File: config.mk
export PLATFORM = ihp-sg13g2
export DESIGN_NAME = irrigation_actuator_flat
export DESIGN_NICKNAME = d
export VERILOG_FILES = /design/src/rtl/irrigation_actuator_if.sv /design/src/rtl/irrigation_actuator.sv /design/src/flat_wrapper.sv
export SDC_FILE = /design/constraint.sdc
export NUM_CORES = 1
export LEC_CHECK = 0
export ABC_AREA = 0
export BUFFER_PORTS_ARGS = -buffer_cell sg13g2_buf_2
export CORE_ASPECT_RATIO = 0.75
export CORE_UTILIZATION = 24
export DETAILED_ROUTE_END_ITERATION = 16
export PLACE_DENSITY = 0.44
export SYNTH_ARGS = -nofsm -noshare
export SYNTH_HDL_FRONTEND = slang
export SYNTH_SLANG_ARGS = --single-unit
File: constraint.sdc
create_clock -name clk -period 1.65 [get_ports clk]
set_input_delay 0.495 -clock clk [delete_from_list [all_inputs] [get_ports clk]]
set_output_delay 0.495 -clock clk [all_outputs]
set_load 0.005 [all_outputs]
File: src/rtl/irrigation_actuator_if.sv
// Bus between the irrigation state register (master) and the actuator stage
// (slave): requested mode and tank sensors in, actuator drives and status out.
interface irrigation_actuator_if;
    logic [1:0] state;
    logic [3:0] water_tank_level;
    logic       valve_drip;
    logic       valve_sprinkler;
    logic       valve_fill;
    logic       pump;
    logic       busy;
    logic       fault;
    logic [7:0] cycle_count;

    modport master (
        output state,
        output water_tank_level,
        input  valve_drip,
        input  valve_sprinkler,
        input  valve_fill,
        input  pump,
        input  busy,
        input  fault,
        input  cycle_count
    );

    modport slave (
        input  state,
        input  water_tank_level,
        output valve_drip,
        output valve_sprinkler,
        output valve_fill,
        output pump,
        output busy,
        output fault,
        output cycle_count
    );
endinterface

File: src/rtl/irrigation_actuator.sv
// irrigation_actuator: sequences valves and pump for drip / sprinkler / refill
// requests. The valve opens VALVE_LEAD cycles before the pump, the pump runs
// at least MIN_ON cycles and stops PUMP_LAG cycles before the valve closes.
// Dry-run (pumped modes) or a corrupt tank-level code trips a latched fault.
// Optional feature macro: IRRIG_CYCLE_COUNT_EN enables the saturating count of
// completed pumped runs on cycle_count; otherwise cycle_count is tied to zero.
module irrigation_actuator #(
    parameter int unsigned VALVE_LEAD = 4,
    parameter int unsigned PUMP_LAG   = 3,
    parameter int unsigned MIN_ON     = 10
) (
    input logic                  clk,
    input logic                  initialize,
    irrigation_actuator_if.slave bus
);

    typedef enum logic [2:0] {
        IDLE,
        OPEN,
        RUN,
        STOP,
        FAULT
    } fsm_e;

    localparam logic [7:0] LEAD_LOAD = 8'(VALVE_LEAD - 1);
    localparam logic [7:0] LAG_LOAD  = 8'(PUMP_LAG - 1);
    localparam logic [7:0] RUN_LOAD  = 8'(MIN_ON - 1);

    fsm_e       state_q;
    logic [1:0] m_q;
    logic [7:0] timer_q;

    logic valve_drip_q;
    logic valve_sprinkler_q;
    logic valve_fill_q;
    logic pump_q;
    logic busy_q;
    logic fault_q;

    logic level_ok_d;
    logic dry_d;
    logic pumped_d;
    logic trip_d;

    // Accept only thermometer codes from the tank sensors.
    always_comb begin
        level_ok_d = 1'b0;
        case (bus.water_tank_level)
            4'b0000, 4'b0001, 4'b0011, 4'b0111, 4'b1111: level_ok_d = 1'b1;
            default:                                     level_ok_d = 1'b0;
        endcase
    end

    assign dry_d    = ~bus.water_tank_level[0];
    assign pumped_d = (m_q == 2'b01) || (m_q == 2'b10);
    assign trip_d   = (state_q != FAULT) &&
                      (!level_ok_d ||
                       (dry_d && pumped_d && ((state_q == OPEN) || (state_q == RUN))));

    // Sequencing FSM with shared down-timer and latched mode.
    always_ff @(posedge clk) begin
        if (!initialize) begin
            state_q <= IDLE;
            m_q     <= '0;
            timer_q <= '0;
        end else if (trip_d) begin
            state_q <= FAULT;
        end else begin
            case (state_q)
                IDLE: begin
                    if (bus.state != 2'b00) begin
                        m_q     <= bus.state;
                        timer_q <= LEAD_LOAD;
                        state_q <= OPEN;
                    end
                end
                OPEN: begin
                    if (bus.state != m_q) begin
                        m_q     <= '0;
                        state_q <= IDLE;
                    end else if (timer_q == '0) begin
                        timer_q <= RUN_LOAD;
                        state_q <= RUN;
                    end else begin
                        timer_q <= timer_q - 8'd1;
                    end
                end
                RUN: begin
                    if (timer_q != '0) begin
                        timer_q <= timer_q - 8'd1;
                    end else if (bus.state != m_q) begin
                        timer_q <= LAG_LOAD;
                        state_q <= STOP;
                    end
                end
                STOP: begin
                    if (timer_q == '0) begin
                        m_q     <= '0;
                        state_q <= IDLE;
                    end else begin
                        timer_q <= timer_q - 8'd1;
                    end
                end
                FAULT: begin
                    if ((bus.state == 2'b00) && level_ok_d) begin
                        m_q     <= '0;
                        timer_q <= '0;
                        state_q <= IDLE;
                    end
                end
                default: state_q <= IDLE;
            endcase
        end
    end

    // Actuator drives registered from the registered state and latched mode.
    always_ff @(posedge clk) begin
        if (!initialize) begin
            valve_drip_q      <= 1'b0;
            valve_sprinkler_q <= 1'b0;
            valve_fill_q      <= 1'b0;
            pump_q            <= 1'b0;
            busy_q            <= 1'b0;
            fault_q           <= 1'b0;
        end else begin
            valve_drip_q      <= ((state_q == OPEN) || (state_q == RUN) || (state_q == STOP)) && (m_q == 2'b01);
            valve_sprinkler_q <= ((state_q == OPEN) || (state_q == RUN) || (state_q == STOP)) && (m_q == 2'b10);
            valve_fill_q      <= ((state_q == OPEN) || (state_q == RUN) || (state_q == STOP)) && (m_q == 2'b11);
            pump_q            <= (state_q == RUN) && pumped_d;
            busy_q            <= (state_q != IDLE);
            fault_q           <= (state_q == FAULT);
        end
    end

    assign bus.valve_drip      = valve_drip_q;
    assign bus.valve_sprinkler = valve_sprinkler_q;
    assign bus.valve_fill      = valve_fill_q;
    assign bus.pump            = pump_q;
    assign bus.busy            = busy_q;
    assign bus.fault           = fault_q;

`ifdef IRRIG_CYCLE_COUNT_EN
    logic [7:0] count_q;
    logic       run_done_d;

    // A run counts only when RUN hands over to STOP; a trip out of RUN does not.
    assign run_done_d = (state_q == RUN) && (timer_q == '0) && (bus.state != m_q) &&
                        pumped_d && !trip_d;

    // Saturating count of completed pumped runs.
    always_ff @(posedge clk) begin
        if (!initialize) begin
            count_q <= '0;
        end else if (run_done_d && (count_q != 8'hFF)) begin
            count_q <= count_q + 8'd1;
        end
    end

    assign bus.cycle_count = count_q;
`else
    assign bus.cycle_count = '0;
`endif

endmodule

File: src/flat_wrapper.sv
// flat-port wrapper written by rule: the top's interface ports become plain ports
module irrigation_actuator_flat 
#(
    parameter int unsigned VALVE_LEAD = 4,
    parameter int unsigned PUMP_LAG   = 3,
    parameter int unsigned MIN_ON     = 10
)
  (clk, initialize, bus_state, bus_water_tank_level, bus_valve_drip, bus_valve_sprinkler, bus_valve_fill, bus_pump, bus_busy, bus_fault, bus_cycle_count);
  irrigation_actuator_if bus_i ();
  input logic clk;
  input logic initialize;
  input wire logic [$bits(bus_i.state)-1:0] bus_state;
  input wire logic [$bits(bus_i.water_tank_level)-1:0] bus_water_tank_level;
  output wire logic [$bits(bus_i.valve_drip)-1:0] bus_valve_drip;
  output wire logic [$bits(bus_i.valve_sprinkler)-1:0] bus_valve_sprinkler;
  output wire logic [$bits(bus_i.valve_fill)-1:0] bus_valve_fill;
  output wire logic [$bits(bus_i.pump)-1:0] bus_pump;
  output wire logic [$bits(bus_i.busy)-1:0] bus_busy;
  output wire logic [$bits(bus_i.fault)-1:0] bus_fault;
  output wire logic [$bits(bus_i.cycle_count)-1:0] bus_cycle_count;
  assign bus_i.state = bus_state;
  assign bus_i.water_tank_level = bus_water_tank_level;
  assign bus_valve_drip = bus_i.valve_drip;
  assign bus_valve_sprinkler = bus_i.valve_sprinkler;
  assign bus_valve_fill = bus_i.valve_fill;
  assign bus_pump = bus_i.pump;
  assign bus_busy = bus_i.busy;
  assign bus_fault = bus_i.fault;
  assign bus_cycle_count = bus_i.cycle_count;
  irrigation_actuator #(.VALVE_LEAD(VALVE_LEAD), .PUMP_LAG(PUMP_LAG), .MIN_ON(MIN_ON)) u_core (.clk(clk), .initialize(initialize), .bus(bus_i));
endmodule
==> Word level (Yosys, flattened, before mapping) <==
Cells that the tools add are included.
Widths: inputs -> output; s select.
{ "word_totals": {"reg_bits": 19, "latchBits": 0, "ram_bits": 0, "rom_bits": 0, "inputBits": 8, "out_inout_bits": 14, "mem_count": 0} }
{ "op_classes": {"n_addsub": 1, "multipliers": 0, "div_mod_pow": 0, "order_cmp": 0, "eq_ne": 29, "shifts": 0, "n_mux": 23, "n_bitwise": 3, "reduce_logical": 28} }
{ "ops": {"columns": ["op", "count"], "rows": [
  ["$mux 8", 7],
  ["$pmux 8 s5", 1],
  ["$mux 3", 8],
  ["$reduce_and 6->1", 3],
  ["$pmux 3 s5", 1],
  ["$ne 2x2->1 const B", 5],
  ["$ne 3x1->1 const B", 3],
  ["$ne 3x3->1 const B", 3],
  ["$logic_and 1x1->1", 8],
  ["$logic_not 8->1", 1],
  ["$mux 2", 4],
  ["$pmux 2 s4", 1],
  ["$reduce_bool 8->1", 1],
  ["$sub 8x1->8 const B", 1],
  ["$reduce_and 7->1", 1],
  ["$eq 3x2->1 const B", 2],
  ["$ne 2x1->1 const B", 3],
  ["$ne 3x2->1 const B", 2],
  ["$reduce_bool 5->1", 1],
  ["$reduce_or 5->1", 1],
  ["$eq 2x2->1 const B", 2],
  ["$eq 4x1->1 const B", 1],
  ["$eq 4x2->1 const B", 1],
  ["$eq 4x3->1 const B", 1],
  ["other kinds (17)", 22]
]} }

==> Logic depth before layout (Yosys ltp) <==
Gate-level depths: netlist (run 1).
{ "logic_depth": {"word_depth": 8, "mapped_depth": 7} }

==> Least setup slack after synthesis (run 1) <==
Ideal clock, no wire load.
{ "synth_timing": {"path_type": "input-to-reg", "start": "input bus_state[0]", "end": "register u_core.timer_q[6]", "t_arrival_ns": 1.244, "required_time_ns": 1.523, "setup_slack_ns": 0.279, "path_stages": 6, "n_path_buf": 0, "cell_sequence": "or2_1 > nor4_1 > a221oi_1 > nor4_1 > nand3_1 > o21ai_1"} }
{ "synth_via": {"elab_chain_len": 4, "elab_cells_between_ends": 9, "classes_between": "eq/ne: 5; reduce/logical: 4"} }
{ "synth_rtl": {"columns": ["item", "line_no", "source"], "rows": [
  ["from (decl)", "flat_wrapper.sv:12", "input wire logic [$bits(bus_i.state)-1:0] bus_state;"],
  ["$logic_not 2->1", "irrigation_actuator.sv:105", "if ((bus.state == 2'b00) && level_ok_d) begin"],
  ["$logic_and 1x1->1", "irrigation_actuator.sv:105", null],
  ["$ne 2x1->1 (no source line)", null, null],
  ["$reduce_and 7->1 (no source line) *", null, null],
  ["to (signal assigned)", "irrigation_actuator.sv:85", "timer_q <= timer_q - 8'd1;"],
  ["to (signal assigned)", "irrigation_actuator.sv:90", "timer_q <= timer_q - 8'd1;"],
  ["to (signal assigned)", "irrigation_actuator.sv:101", "timer_q <= timer_q - 8'd1;"],
  ["to (decl)", "irrigation_actuator.sv:31", "logic [7:0] timer_q;"]
]} }
Mark *: on every way between the ends. The rest lies on a longest branch, timed or not.
A chain may end at the register's enable or synchronous reset.

==> Final worst setup path (run 1) <==
Same ends and word-level chain as after synthesis.

==> results.md, run 1 <==
- H-Tree Depth: 2
- Vias post-DR: 1187
- Clock insertion delay at the later pin of the skew report: 0.19 ns
- CP Max Fanout: 5
- Tcrit/Tclk final: 90.7%
- Die footprint: 18400 µm²
- Clk pin slew, worst setup/hold paths: 0.04 ns
- Layout cell share with drive strength beyond 1: 16.7%
- Clk buf depth: 2
- Setup TNS: 0 ns
- Post-CTS Setup Inserts: 0
- Rows: 22
- Antenna Nets Post-Route: 0
- Cell Area, Placed: 2640 µm²
- Total Nets Final: 213
- Commonest cells after routing, fill and taps aside: dfrbpq_1 (19), tiehi (19), buf_2 (14)
- WS Path Type: in2reg
- Slew Viols, Final: 0
- Number of global-route vias before repair: 1268
- Top cells by area, synth: dfrbpq_1 (38%), a21oi_1 (4.9%), o21ai_1 (4.9%)
- Synthesized cell area: 2420 µm²
- Max_slew headroom: 86.3%
- Synth Instances: 164
- Wire length on Metal2: 2110 µm
- Starting Density: 25.2%
- GP Congestion: 0.479
- Layout area overhead: 12.4%
- Synth Flop Type: dfrbpq_1
- Vias per Instance: 5.82
- Status: completed
- Hold Crit Class: reg2reg
- TritonCTS clock tree: built
- Synth cell types: 35
- Post-synthesis sequential area ratio: 38.5%
- Core area: 9580 µm²
- Pins over their fanout limit: 0
- LEAKAGE: 431 nW
- Yosys top cell area share: 38.5%
- WL Metal4: 58 µm
- Final Instance Area: 2720 µm²
- Seq. cell area: 931 µm²
- Multi-input logic area: 1270 µm²
- Number of fill cells: 686
- Worst Path Required: 1.71 ns
- Worst Skew: 0.00345 ns
- Gr ovfl total: 0
- Chip width: 151 µm
- CTS Sinks: 19
- Die Height: 122 µm
- Max_cap viols: 0
- Initial antenna violation count: 0
- Final Critical Period: 1.50 ns
- Initial DRT Pass Iterations: 4
- Crit path launch type: primary input
- WL/cell: 22.9 µm
- Yosys warnings: 1
- Worst slew pin tran: 0.344 ns
- Total I/O pin count: 22
- RSZ-0062 raised after global routing: false
- DRT iter0 DRCs: 73
- Ant. Diodes: 0
- Final setup vio count: 0
- CTS Hold Buffers Added: 0
- Total CTS buffers: 5
- Port Buffers: 13
- Post-Route WL: 4670 µm
- Yosys reg bits: 19
- Final worst slack: 0.154 ns
- Cell taking the most area after synthesis: dfrbpq_1
- Post-cts gate resize count: 0
- Largest regs: u_core.timer_q (8), u_core.state_q (3), u_core.m_q (2)
- DPL Wire Length: 3670 µm
- Max VDD drop: 2370 µV
- Dpl ws: -0.00980 ns
- Max reg flops: 8
- Largest net degree at the start of global routing: 9
- Global-route wire length before repair: 7550 µm
- Root Driver: buf_4
- Max Fclk: 668 MHz
- Mean Syn Cell Area: 14.7 µm²
- DR WL Metal3: 2500 µm
- Final Hold Fails: 0
- CP Capture Type: flop
- Well tap count: 0
- DRC: 0
- GRT Total Usage: 3.72%
- PwrDens: 384 nW/µm²
- Reg with most FFs: u_core.timer_q
- Critical Path AT: 1.56 ns
-- power breakdown --
| part | total, W | internal (W) | switching, W |
|---|---|---|---|
| clock | 0.000219 | 0.000113 | 0.000105 |
| combinational | 0.000169 | 0.0000674 | 0.000101 |
| sequential | 0.000657 | 0.000642 | 0.0000147 |
-- area by class of cell --
cell class | count | area share, %
clock buffers | 5 | 2.67
repair buffers | 23 | 7.08
flip-flops and latches | 19 | 34.2
inverters | 8 | 1.74
tie cells | 27 | 7.21
multi-input cells | 121 | 46.9
clock inverters | 1 | 0.200
-- worst paths after layout --
path	startpoint	slack (ns)	to	cells after the start
max	bus_state[0]	0.15	u_core.timer_q[6]$_SDFFE_PN0P_	7
min	u_core.timer_q[7]$_SDFFE_PN0P_	0.30	u_core.timer_q[7]$_SDFFE_PN0P_	1
max reg2reg	u_core.state_q[1]$_SDFFE_PP0P_	0.20	u_core.timer_q[6]$_SDFFE_PN0P_	7
min reg2reg	u_core.timer_q[7]$_SDFFE_PN0P_	0.30	u_core.timer_q[7]$_SDFFE_PN0P_	1
-- worst max-delay path, stage by stage --
cell and delay (ns):
buf_2 0.08, or2_1 0.14, nor4_1 0.12, a221oi_1 0.17, nor4_1 0.35, nand3_1 0.15
o21ai_1 0.05
-- metal layers --
metal   vias to the layer above  global-route usage [%]  part of all wire (%)
Metal2                      533                    7.56                    45
Metal1                      635                       -                     -
Metal5                        -                       0                     0
Metal4                        0                       0                   1.2
Metal3                       19                    7.29                    53
-- synth_stat cells, types with 3 or more instances --
cell type	number
a21o_1	3
a21oi_1	13
a22oi_1	4
and2_1	3
and3_1	5
buf_1	10
buf_8	3
dfrbpq_1	19
inv_1	6
nand2_1	13
nand2_2	3
nand2b_1	5
nand3_1	5
nor2_1	13
nor3_2	3
nor4_1	6
nor4_2	3
o21ai_1	13
or2_1	4
xnor2_1	5
xor2_1	3
-- per-stage QoR --
stage / power (W) / std cells / util, % / hold slack [ns]
6_report: 0.00104 / 204 / 28.4 / 0.296
5_1_grt: 0.00110 / 204 / 28.4 / 0.328
4_1_cts: 0.00106 / 204 / 28.4 / 0.304
3_5_place_dp: 0.000831 / 198 / 27.6 / 0.294
3_3_place_gp: 0.000835 / 198 / 27.6 / 0.288
2_1_floorplan: 0.000793 / 189 / - / 0.269
-- cells by family (layout without fill, tap and decap cells) --
family | Yosys count | after routing | share of synthesized area (%)
simple gates | 76 | 76 | 32.0
xor+xnor | 8 | 8 | 4.80
mux | 2 | 2 | 1.50
buf+inv | 22 | 37 | 8.25
other cells | 2 | 27 | 0.600
flops | 19 | 19 | 38.5
compound gates | 35 | 35 | 14.3
Power figures use the tool's default switching activity.
==> run 2: changes to the inputs <==
--- a/config.mk
+++ b/config.mk
@@ -7,10 +7,9 @@
 export LEC_CHECK = 0
 export ABC_AREA = 0
 export BUFFER_PORTS_ARGS = -buffer_cell sg13g2_buf_2
-export CORE_ASPECT_RATIO = 0.75
-export CORE_UTILIZATION = 24
+export CORE_UTILIZATION = 61
 export DETAILED_ROUTE_END_ITERATION = 16
-export PLACE_DENSITY = 0.44
+export PLACE_DENSITY = 0.9
 export SYNTH_ARGS = -nofsm -noshare
 export SYNTH_HDL_FRONTEND = slang
 export SYNTH_SLANG_ARGS = --single-unit
==> constraint.sdc (replaced) <==
create_clock -name clk -period 1.9 [get_ports clk]
set_input_delay 0.57 -clock clk [delete_from_list [all_inputs] [get_ports clk]]
set_output_delay 0.57 -clock clk [all_outputs]
set_load 0.005 [all_outputs]
==> run 2 against run 1 <==
Effect of this change:
- die area down 48%
- clock skew up 0.012 ns
- sequential power shrank 14%
- critical path depth is the same
- cell count fell by 1.5%
- sequential share of layout area rose by 0.65 points
- global-route usage up 3.4 points
- routed wire length down 4.1%
- non-clock buffer count shrank 3
- utilization rose by 42 points
- sequential cell count stayed put
- critical path type unchanged
==> results.md, run 2 (synthesized netlist as in run 1, its figures left out) <==
- Critical Path AT: 1.59 ns
- Worst slew pin tran: 0.303 ns
- DPL Wire Length: 3570 µm
- CP Max Fanout: 5
- Post-cts gate resize count: 0
- Commonest cells after routing, fill and taps aside: dfrbpq_1 (19), tiehi (19), buf_2 (18)
- Antenna Nets Post-Route: 0
- Hold Path Origin: u_core.timer_q[7]$_SDFFE_PN0P_
- CTS Sinks: 19
- DRC: 0
- CP max stage delay: 0.32 ns
- Root Driver: buf_2
- Total I/O pin count: 22
- Metal2 Usage GRT: 19.7%
- Global-route wire length before repair: 7340 µm
- Clock insertion delay at the later pin of the skew report: 0.20 ns
- Port Buffers: 13
- Gr ovfl total: 0
- Final setup vio count: 0
- Total Nets Final: 210
- Total CTS buffers: 5
- WP buf/inv: 1
- Setup TNS: 0 ns
- WS Path Type: in2reg
- Die footprint: 9600 µm²
- Post-Route WL: 4480 µm
- R2r startpoint: u_core.state_q[2]$_SDFFE_PN0P_
- Worst Path Required: 1.96 ns
- Slew Viols, Final: 0
- WL/cell: 22.3 µm
- Rows: 16
- Max_cap viols: 0
- Worst-path cell chain: buf_2, or2_1, nor4_1, a221oi_1, nor4_1, nand3_1, o21ai_1
- CTS Hold Buffers Added: 0
- RSZ-0062 raised after global routing: false
- LEAKAGE: 80.5 nW
- Global-route Metal4 utilization: 0%
- Dpl ws: 0.199 ns
- Starting Density: 64.1%
- Highest-delay cell along the critical path: nor4_1
- Clk buf depth: 2
- Pins over their fanout limit: 0
- DRT iter0 DRCs: 89
- Layout cell share with drive strength beyond 1: 16.4%
- Hold Crit Class: reg2reg
- Status: completed
- Ant. Diodes: 0
- Vias post-DR: 1264
- Cell family contributing the most delay on the critical path: simple AND/OR/NAND/NOR gates
- Largest regs: u_core.timer_q (8), u_core.state_q (3), u_core.m_q (2)
- Number of fill cells: 190
- Post-CTS Setup Inserts: 0
- Worst Skew: 0.0156 ns
- GP Congestion: 0.507
- Number of global-route vias before repair: 1182
- Final Critical Period: 1.52 ns
- CP Capture Type: flop
- Max Fclk: 656 MHz
- TritonCTS clock tree: built
- Hold path cells: 1
- Hold path endpoint: u_core.timer_q[7]$_SDFFE_PN0P_
- Vias per Instance: 6.29
- Worst R2R Path Depth: 7
- Largest net degree at the start of global routing: 9
- CP most frequent cell: nor4_1
- H-Tree Depth: 2
- Final Hold Fails: 0
- R2R Setup Slk: 0.41 ns
- Max reg flops: 8
- Max VDD drop: 1830 µV
- Initial DRT Pass Iterations: 4
- Die Height: 98.0 µm
- Initial antenna violation count: 0
- PwrDens: 321 nW/µm²
- Crit path launch type: primary input
- Well tap count: 0
- Clk pin slew, worst setup/hold paths: 0.05 ns
- GRT Total Usage: 7.09%
- Core area: 3770 µm²
- Chip width: 98.0 µm
- Layout area overhead: 10.3%
- Tcrit/Tclk final: 80.2%
- Reg2reg end: u_core.timer_q[6]$_SDFFE_PN0P_
- Reg with most FFs: u_core.timer_q
- Max_slew headroom: 87.9%
- Final worst slack: 0.376 ns
- Layer with the highest usage: Metal2
- GR Util Metal3: 9.98%
-- run 2: changes by cell type in the layout (fill, tap and decap cells not counted) --
cell	previous run	this run
buf_4	5	0
buf_2	14	18
buf_1	9	7
-- run 2: worst max-delay path by stage --
stage | end | slack (ns) | cells after the start | start
floorplan | u_core.timer_q[6]$_SDFFE_PN0P_ | 0.45 | 6 | bus_state[0]
global placement | u_core.timer_q[6]$_SDFFE_PN0P_ | 0.21 | 7 | bus_state[0]
detailed placement | u_core.timer_q[5]$_SDFFE_PN0P_ | 0.20 | 7 | bus_state[0]
CTS | u_core.timer_q[6]$_SDFFE_PN0P_ | 0.41 | 7 | bus_state[0]
global route | u_core.timer_q[4]$_SDFFE_PN0P_ | 0.29 | 7 | u_core.state_q[2]$_SDFFE_PN0P_
finish | u_core.timer_q[6]$_SDFFE_PN0P_ | 0.38 | 7 | bus_state[0]
-- run 2: metal layers --
metal	vias to the layer above	part of all wire [%]	routed length (µm)
Metal5	-	0	0
Metal4	0	6.9	308
Metal1	633	-	-
Metal2	565	53	2360
Metal3	66	40	1800
-- run 2: layout make-up --
cell class | instances | area, µm² | share of cell area (%)
clock buffer | 5 | 45.4 | 1.70
clock inverter | 1 | 5.44 | 0.204
inverter | 8 | 47.2 | 1.77
multi-input combinational | 121 | 1270 | 47.8
sequential | 19 | 931 | 34.9
tie | 27 | 196 | 7.35
timing repair buffer | 20 | 169 | 6.33
-- run 2: worst reg2reg max path, delay by kind of cell, from the launching register on --
family	cells	stage delay [ns]
buffers and inverters	2	0.27
and+or+nand+nor	3	0.61
DFF	1	0.27
AOI/OAI and AO/OA	2	0.22
-- run 2: report_power, final --
part           internal (W)  switching, W
clock             0.0000540     0.0000889
sequential         0.000555     0.0000118
combinational     0.0000572     0.0000887
-- run 2: metrics by stage --
| step | hold WS, ns | cells | cell area [µm²] | total power, W | util [%] |
|---|---|---|---|---|---|
| 2_1_floorplan | 0.269 | 189 | 2600 | 0.000689 | - |
| 3_3_place_gp | 0.288 | 195 | 2620 | 0.000712 | 69.3 |
| 3_5_place_dp | 0.297 | 195 | 2620 | 0.000716 | 69.3 |
| 4_1_cts | 0.311 | 201 | 2670 | 0.000855 | 70.7 |
| 5_1_grt | 0.334 | 201 | 2670 | 0.000894 | 70.7 |
| 6_report | 0.304 | 201 | 2670 | 0.000856 | 70.7 |
==> run 3: changes to the inputs <==
--- a/config.mk
+++ b/config.mk
@@ -5,11 +5,11 @@
 export SDC_FILE = /design/constraint.sdc
 export NUM_CORES = 1
 export LEC_CHECK = 0
-export ABC_AREA = 0
+export ABC_AREA = 1
 export BUFFER_PORTS_ARGS = -buffer_cell sg13g2_buf_2
-export CORE_UTILIZATION = 61
+export CORE_UTILIZATION = 51
 export DETAILED_ROUTE_END_ITERATION = 16
-export PLACE_DENSITY = 0.9
+export PLACE_DENSITY = 0.81
 export SYNTH_ARGS = -nofsm -noshare
 export SYNTH_HDL_FRONTEND = slang
 export SYNTH_SLANG_ARGS = --single-unit
==> constraint.sdc (replaced) <==
create_clock -name clk -period 1.4 [get_ports clk]
set_input_delay 0.42 -clock clk [delete_from_list [all_inputs] [get_ports clk]]
set_output_delay 0.42 -clock clk [all_outputs]
set_load 0.005 [all_outputs]
==> run 3 against run 2 <==
Effect of this change:
- die area increased by 7.5%
- combinational power rose to 5.2 times the previous value
- non-clock buffer count increased by 12
- count of clock-buffer cells in the layout did not move
- critical path depth up 7
- global-route usage shrank 1.8 points
- worst setup slack worse by 0.26 ns
- sequential power increased by 71%
- critical endpoint is now u_core.timer_q[1]$_SDFFE_PN0P_
- largest cell class unchanged
- largest power group unchanged
==> results.md, run 3 <==
- Yosys top cell area share: 41.2%
- Multi-input logic area: 1120 µm²
- Final Instance Area: 2690 µm²
- Cell taking the most area after synthesis: dfrbpq_1
- Tcrit/Tclk final: 91.4%
- DRT iter0 DRCs: 64
- WS Path Type: reg2reg
- Largest net degree at the start of global routing: 9
- Ant. Diodes: 0
- CTS Hold Buffers Added: 0
- Yosys warnings: 1
- DPL Wire Length: 2890 µm
- Clk pin slew, worst setup/hold paths: 0.06 ns
- H-Tree Depth: 2
- Starting Density: 53.1%
- Total I/O pin count: 22
- Global-route wire length before repair: 6210 µm
- Final setup vio count: 0
- Setup TNS: 0 ns
- GRT Total Usage: 5.28%
- Die footprint: 10300 µm²
- Die Height: 102 µm
- Synthesized cell area: 2260 µm²
- Layout area overhead: 18.9%
- Status: completed
- Max reg flops: 8
- Crit path launch type: flop
- LEAKAGE: 106 nW
- Commonest cells post-synth: nand2_1 (41), nor2_1 (32), dfrbpq_1 (19)
- Clk network pwr share: 9.5%
- Clock insertion delay at the later pin of the skew report: 0.19 ns
- Number of global-route vias before repair: 1152
- Synth Flop Type: dfrbpq_1
- Hold path cells: 1
- Cell count after placement: 227
- Max VDD drop: 8740 µV
- Vias per Instance: 4.76
- WL Metal4: 141 µm
- Int Power: 0.00130 W
- Commonest cells after routing, fill and taps aside: nand2_1 (40), nor2_1 (28), tiehi (19)
- Post-synthesis sequential area ratio: 41.2%
- Post-Route WL: 3610 µm
- Reg with most FFs: u_core.timer_q
- Number of fill cells: 248
- Well tap count: 0
- Largest family of logic cells by synthesized area: simple AND/OR/NAND/NOR gates
- Slew Viols, Final: 0
- Seq. cell area: 933 µm²
- Synth Instances: 180
- Clk buf depth: 2
- Pins over their fanout limit: 0
- Worst slew pin tran: 0.162 ns
- Worst R2R Path Depth: 14
- Initial DRT Pass Iterations: 4
- WHS: 0.332 ns
- Initial antenna violation count: 0
- Top cells by area, synth: dfrbpq_1 (41%), nand2_1 (13%), nor2_1 (10%)
- TritonCTS clock tree: built
- Seq pwr share: 50.6%
- Chip width: 102 µm
- Max_slew headroom: 93.5%
- PwrDens: 711 nW/µm²
- GP Congestion: 0.479
- Post-Layout Cell Count: 233
- Worst Path Required: 1.47 ns
- Yosys reg bits: 19
- Vias post-DR: 1108
- XOR/XNOR share of the synthesized area: 3.21%
- Commonest non-fill, non-tap cell in the layout: nand2_1
- Gr ovfl total: 0
- Total Nets Final: 242
- WL/cell: 15.5 µm
- Compound-cell area share of the yosys netlist: 6.66%
- Critical Path AT: 1.35 ns
- Root Driver: buf_2
- Switch Pwr: 0.000610 W
- Total CTS buffers: 5
- Core area: 4260 µm²
- Antenna Nets Post-Route: 0
- Hold Crit Class: reg2reg
- Max Fclk: 781 MHz
- Worst Skew: 0.00587 ns
- CTS Sinks: 19
- Cell Area, Placed: 2620 µm²
- Sw Share: 31.9%
- DR WL Metal3: 1540 µm
- CP Capture Type: flop
- Mean Syn Cell Area: 12.6 µm²
- Largest regs: u_core.timer_q (8), u_core.state_q (3), u_core.m_q (2)
- Gate power share: 39.9%
- Max_cap viols: 0
- DRC: 0
- CP Max Fanout: 5
- Simple-gate share of the synthesized area: 39.1%
- Port Buffers: 13
- Wire length on Metal2: 1930 µm
- Layout cell share with drive strength beyond 1: 15.5%
- Final Hold Fails: 0
- Synth cell types: 25
- Most numerous cell in the Yosys netlist: nand2_1
- Final Critical Period: 1.28 ns
- Rows: 17
- Mux contribution to synthesized area: 0%
==> run 3: cell types whose count changed in the layout (fill, tap and decap cells not counted), moves of 6 or more <==
cell | previous run | this run
nor4_1 | 6 | 0
nand2_1 | 13 | 40
o21ai_1 | 13 | 6
nor2_1 | 13 | 28
inv_1 | 7 | 17
buf_1 | 7 | 18
==> run 3: stage by stage <==
step           worst slack, ns  util, %  total power [W]
6_report                 0.120     63.2          0.00191
5_1_grt                -0.0432     63.2          0.00207
4_1_cts                 0.0918     62.7          0.00190
3_5_place_dp           -0.0587     61.5          0.00172
3_3_place_gp           -0.0167     61.5          0.00171
2_1_floorplan           0.0833        -          0.00153
==> run 3: critical path, cell delays in order (launching register included) <==
cell and delay [ns]:
dfrbpq_1 0.23, inv_4 0.05, nor2_2 0.10, nand2_1 0.14, nand2_2 0.09, nand2_1 0.06, nand2_1 0.04, nand2_1 0.06
nand2_1 0.05, nor2_2 0.04, nand2_2 0.05, buf_1 0.11, nand2b_1 0.07, nand2_1 0.04, nor2_1 0.04
==> run 3: final cells by class <==
type / instances / share of cell area [%]
clock buffer: 5 / 1.69
clock inverter: 1 / 0.202
inverter: 19 / 4.18
multi-input combinational: 130 / 41.8
sequential: 19 / 34.7
tie: 27 / 7.29
timing repair buffer: 32 / 10.1
==> run 3: layer usage <==
| metal | vias to the layer above | share of wire, % | track usage, % |
|---|---|---|---|
| Metal2 | 441 | 53 | 13.6 |
| Metal4 | 0 | 3.9 | 0 |
| Metal1 | 646 | - | - |
| Metal5 | - | 0 | 0 |
| Metal3 | 21 | 43 | 8.22 |
==> run 3: path summary, 6_finish.rpt <==
kind                                           endpoint                           start  slack [ns]
setup reg to reg         u_core.timer_q[1]$_SDFFE_PN0P_  u_core.state_q[0]$_SDFFE_PP0P_        0.12
setup / recovery         u_core.timer_q[1]$_SDFFE_PN0P_  u_core.state_q[0]$_SDFFE_PP0P_        0.12
hold / removal    u_core.bus.valve_sprinkler$_SDFF_PN0_      u_core.m_q[0]$_SDFFE_PN0P_        0.33
hold reg to reg   u_core.bus.valve_sprinkler$_SDFF_PN0_      u_core.m_q[0]$_SDFFE_PN0P_        0.33
==> run 3: repair_timing <==
action	CTS	global route
hold endpoints to repair	0	0
endpoints found under the setup margin	0	10
setup buffers	0	0
resized for setup	0	6
==> run 3: power groups by stage <==
| stage | clock network, W | logic (W) | registers [W] |
|---|---|---|---|
| 3_3_place_gp | 0 | 0.000735 | 0.000974 |
| 3_5_place_dp | 0 | 0.000744 | 0.000977 |
| 5_1_grt | 0.000213 | 0.000879 | 0.000975 |
| 6_report | 0.000182 | 0.000762 | 0.000967 |
| 2_1_floorplan | 0 | 0.000559 | 0.000967 |
| 4_1_cts | 0.000191 | 0.000748 | 0.000965 |
==> run 3: cells by family after synthesis <==
family,Yosys count
AND/OR/NAND/NOR,109
buffers and inverters,29
flip-flops,19
AO/OA/AOI/OAI,16
XOR/XNOR,5
other,2
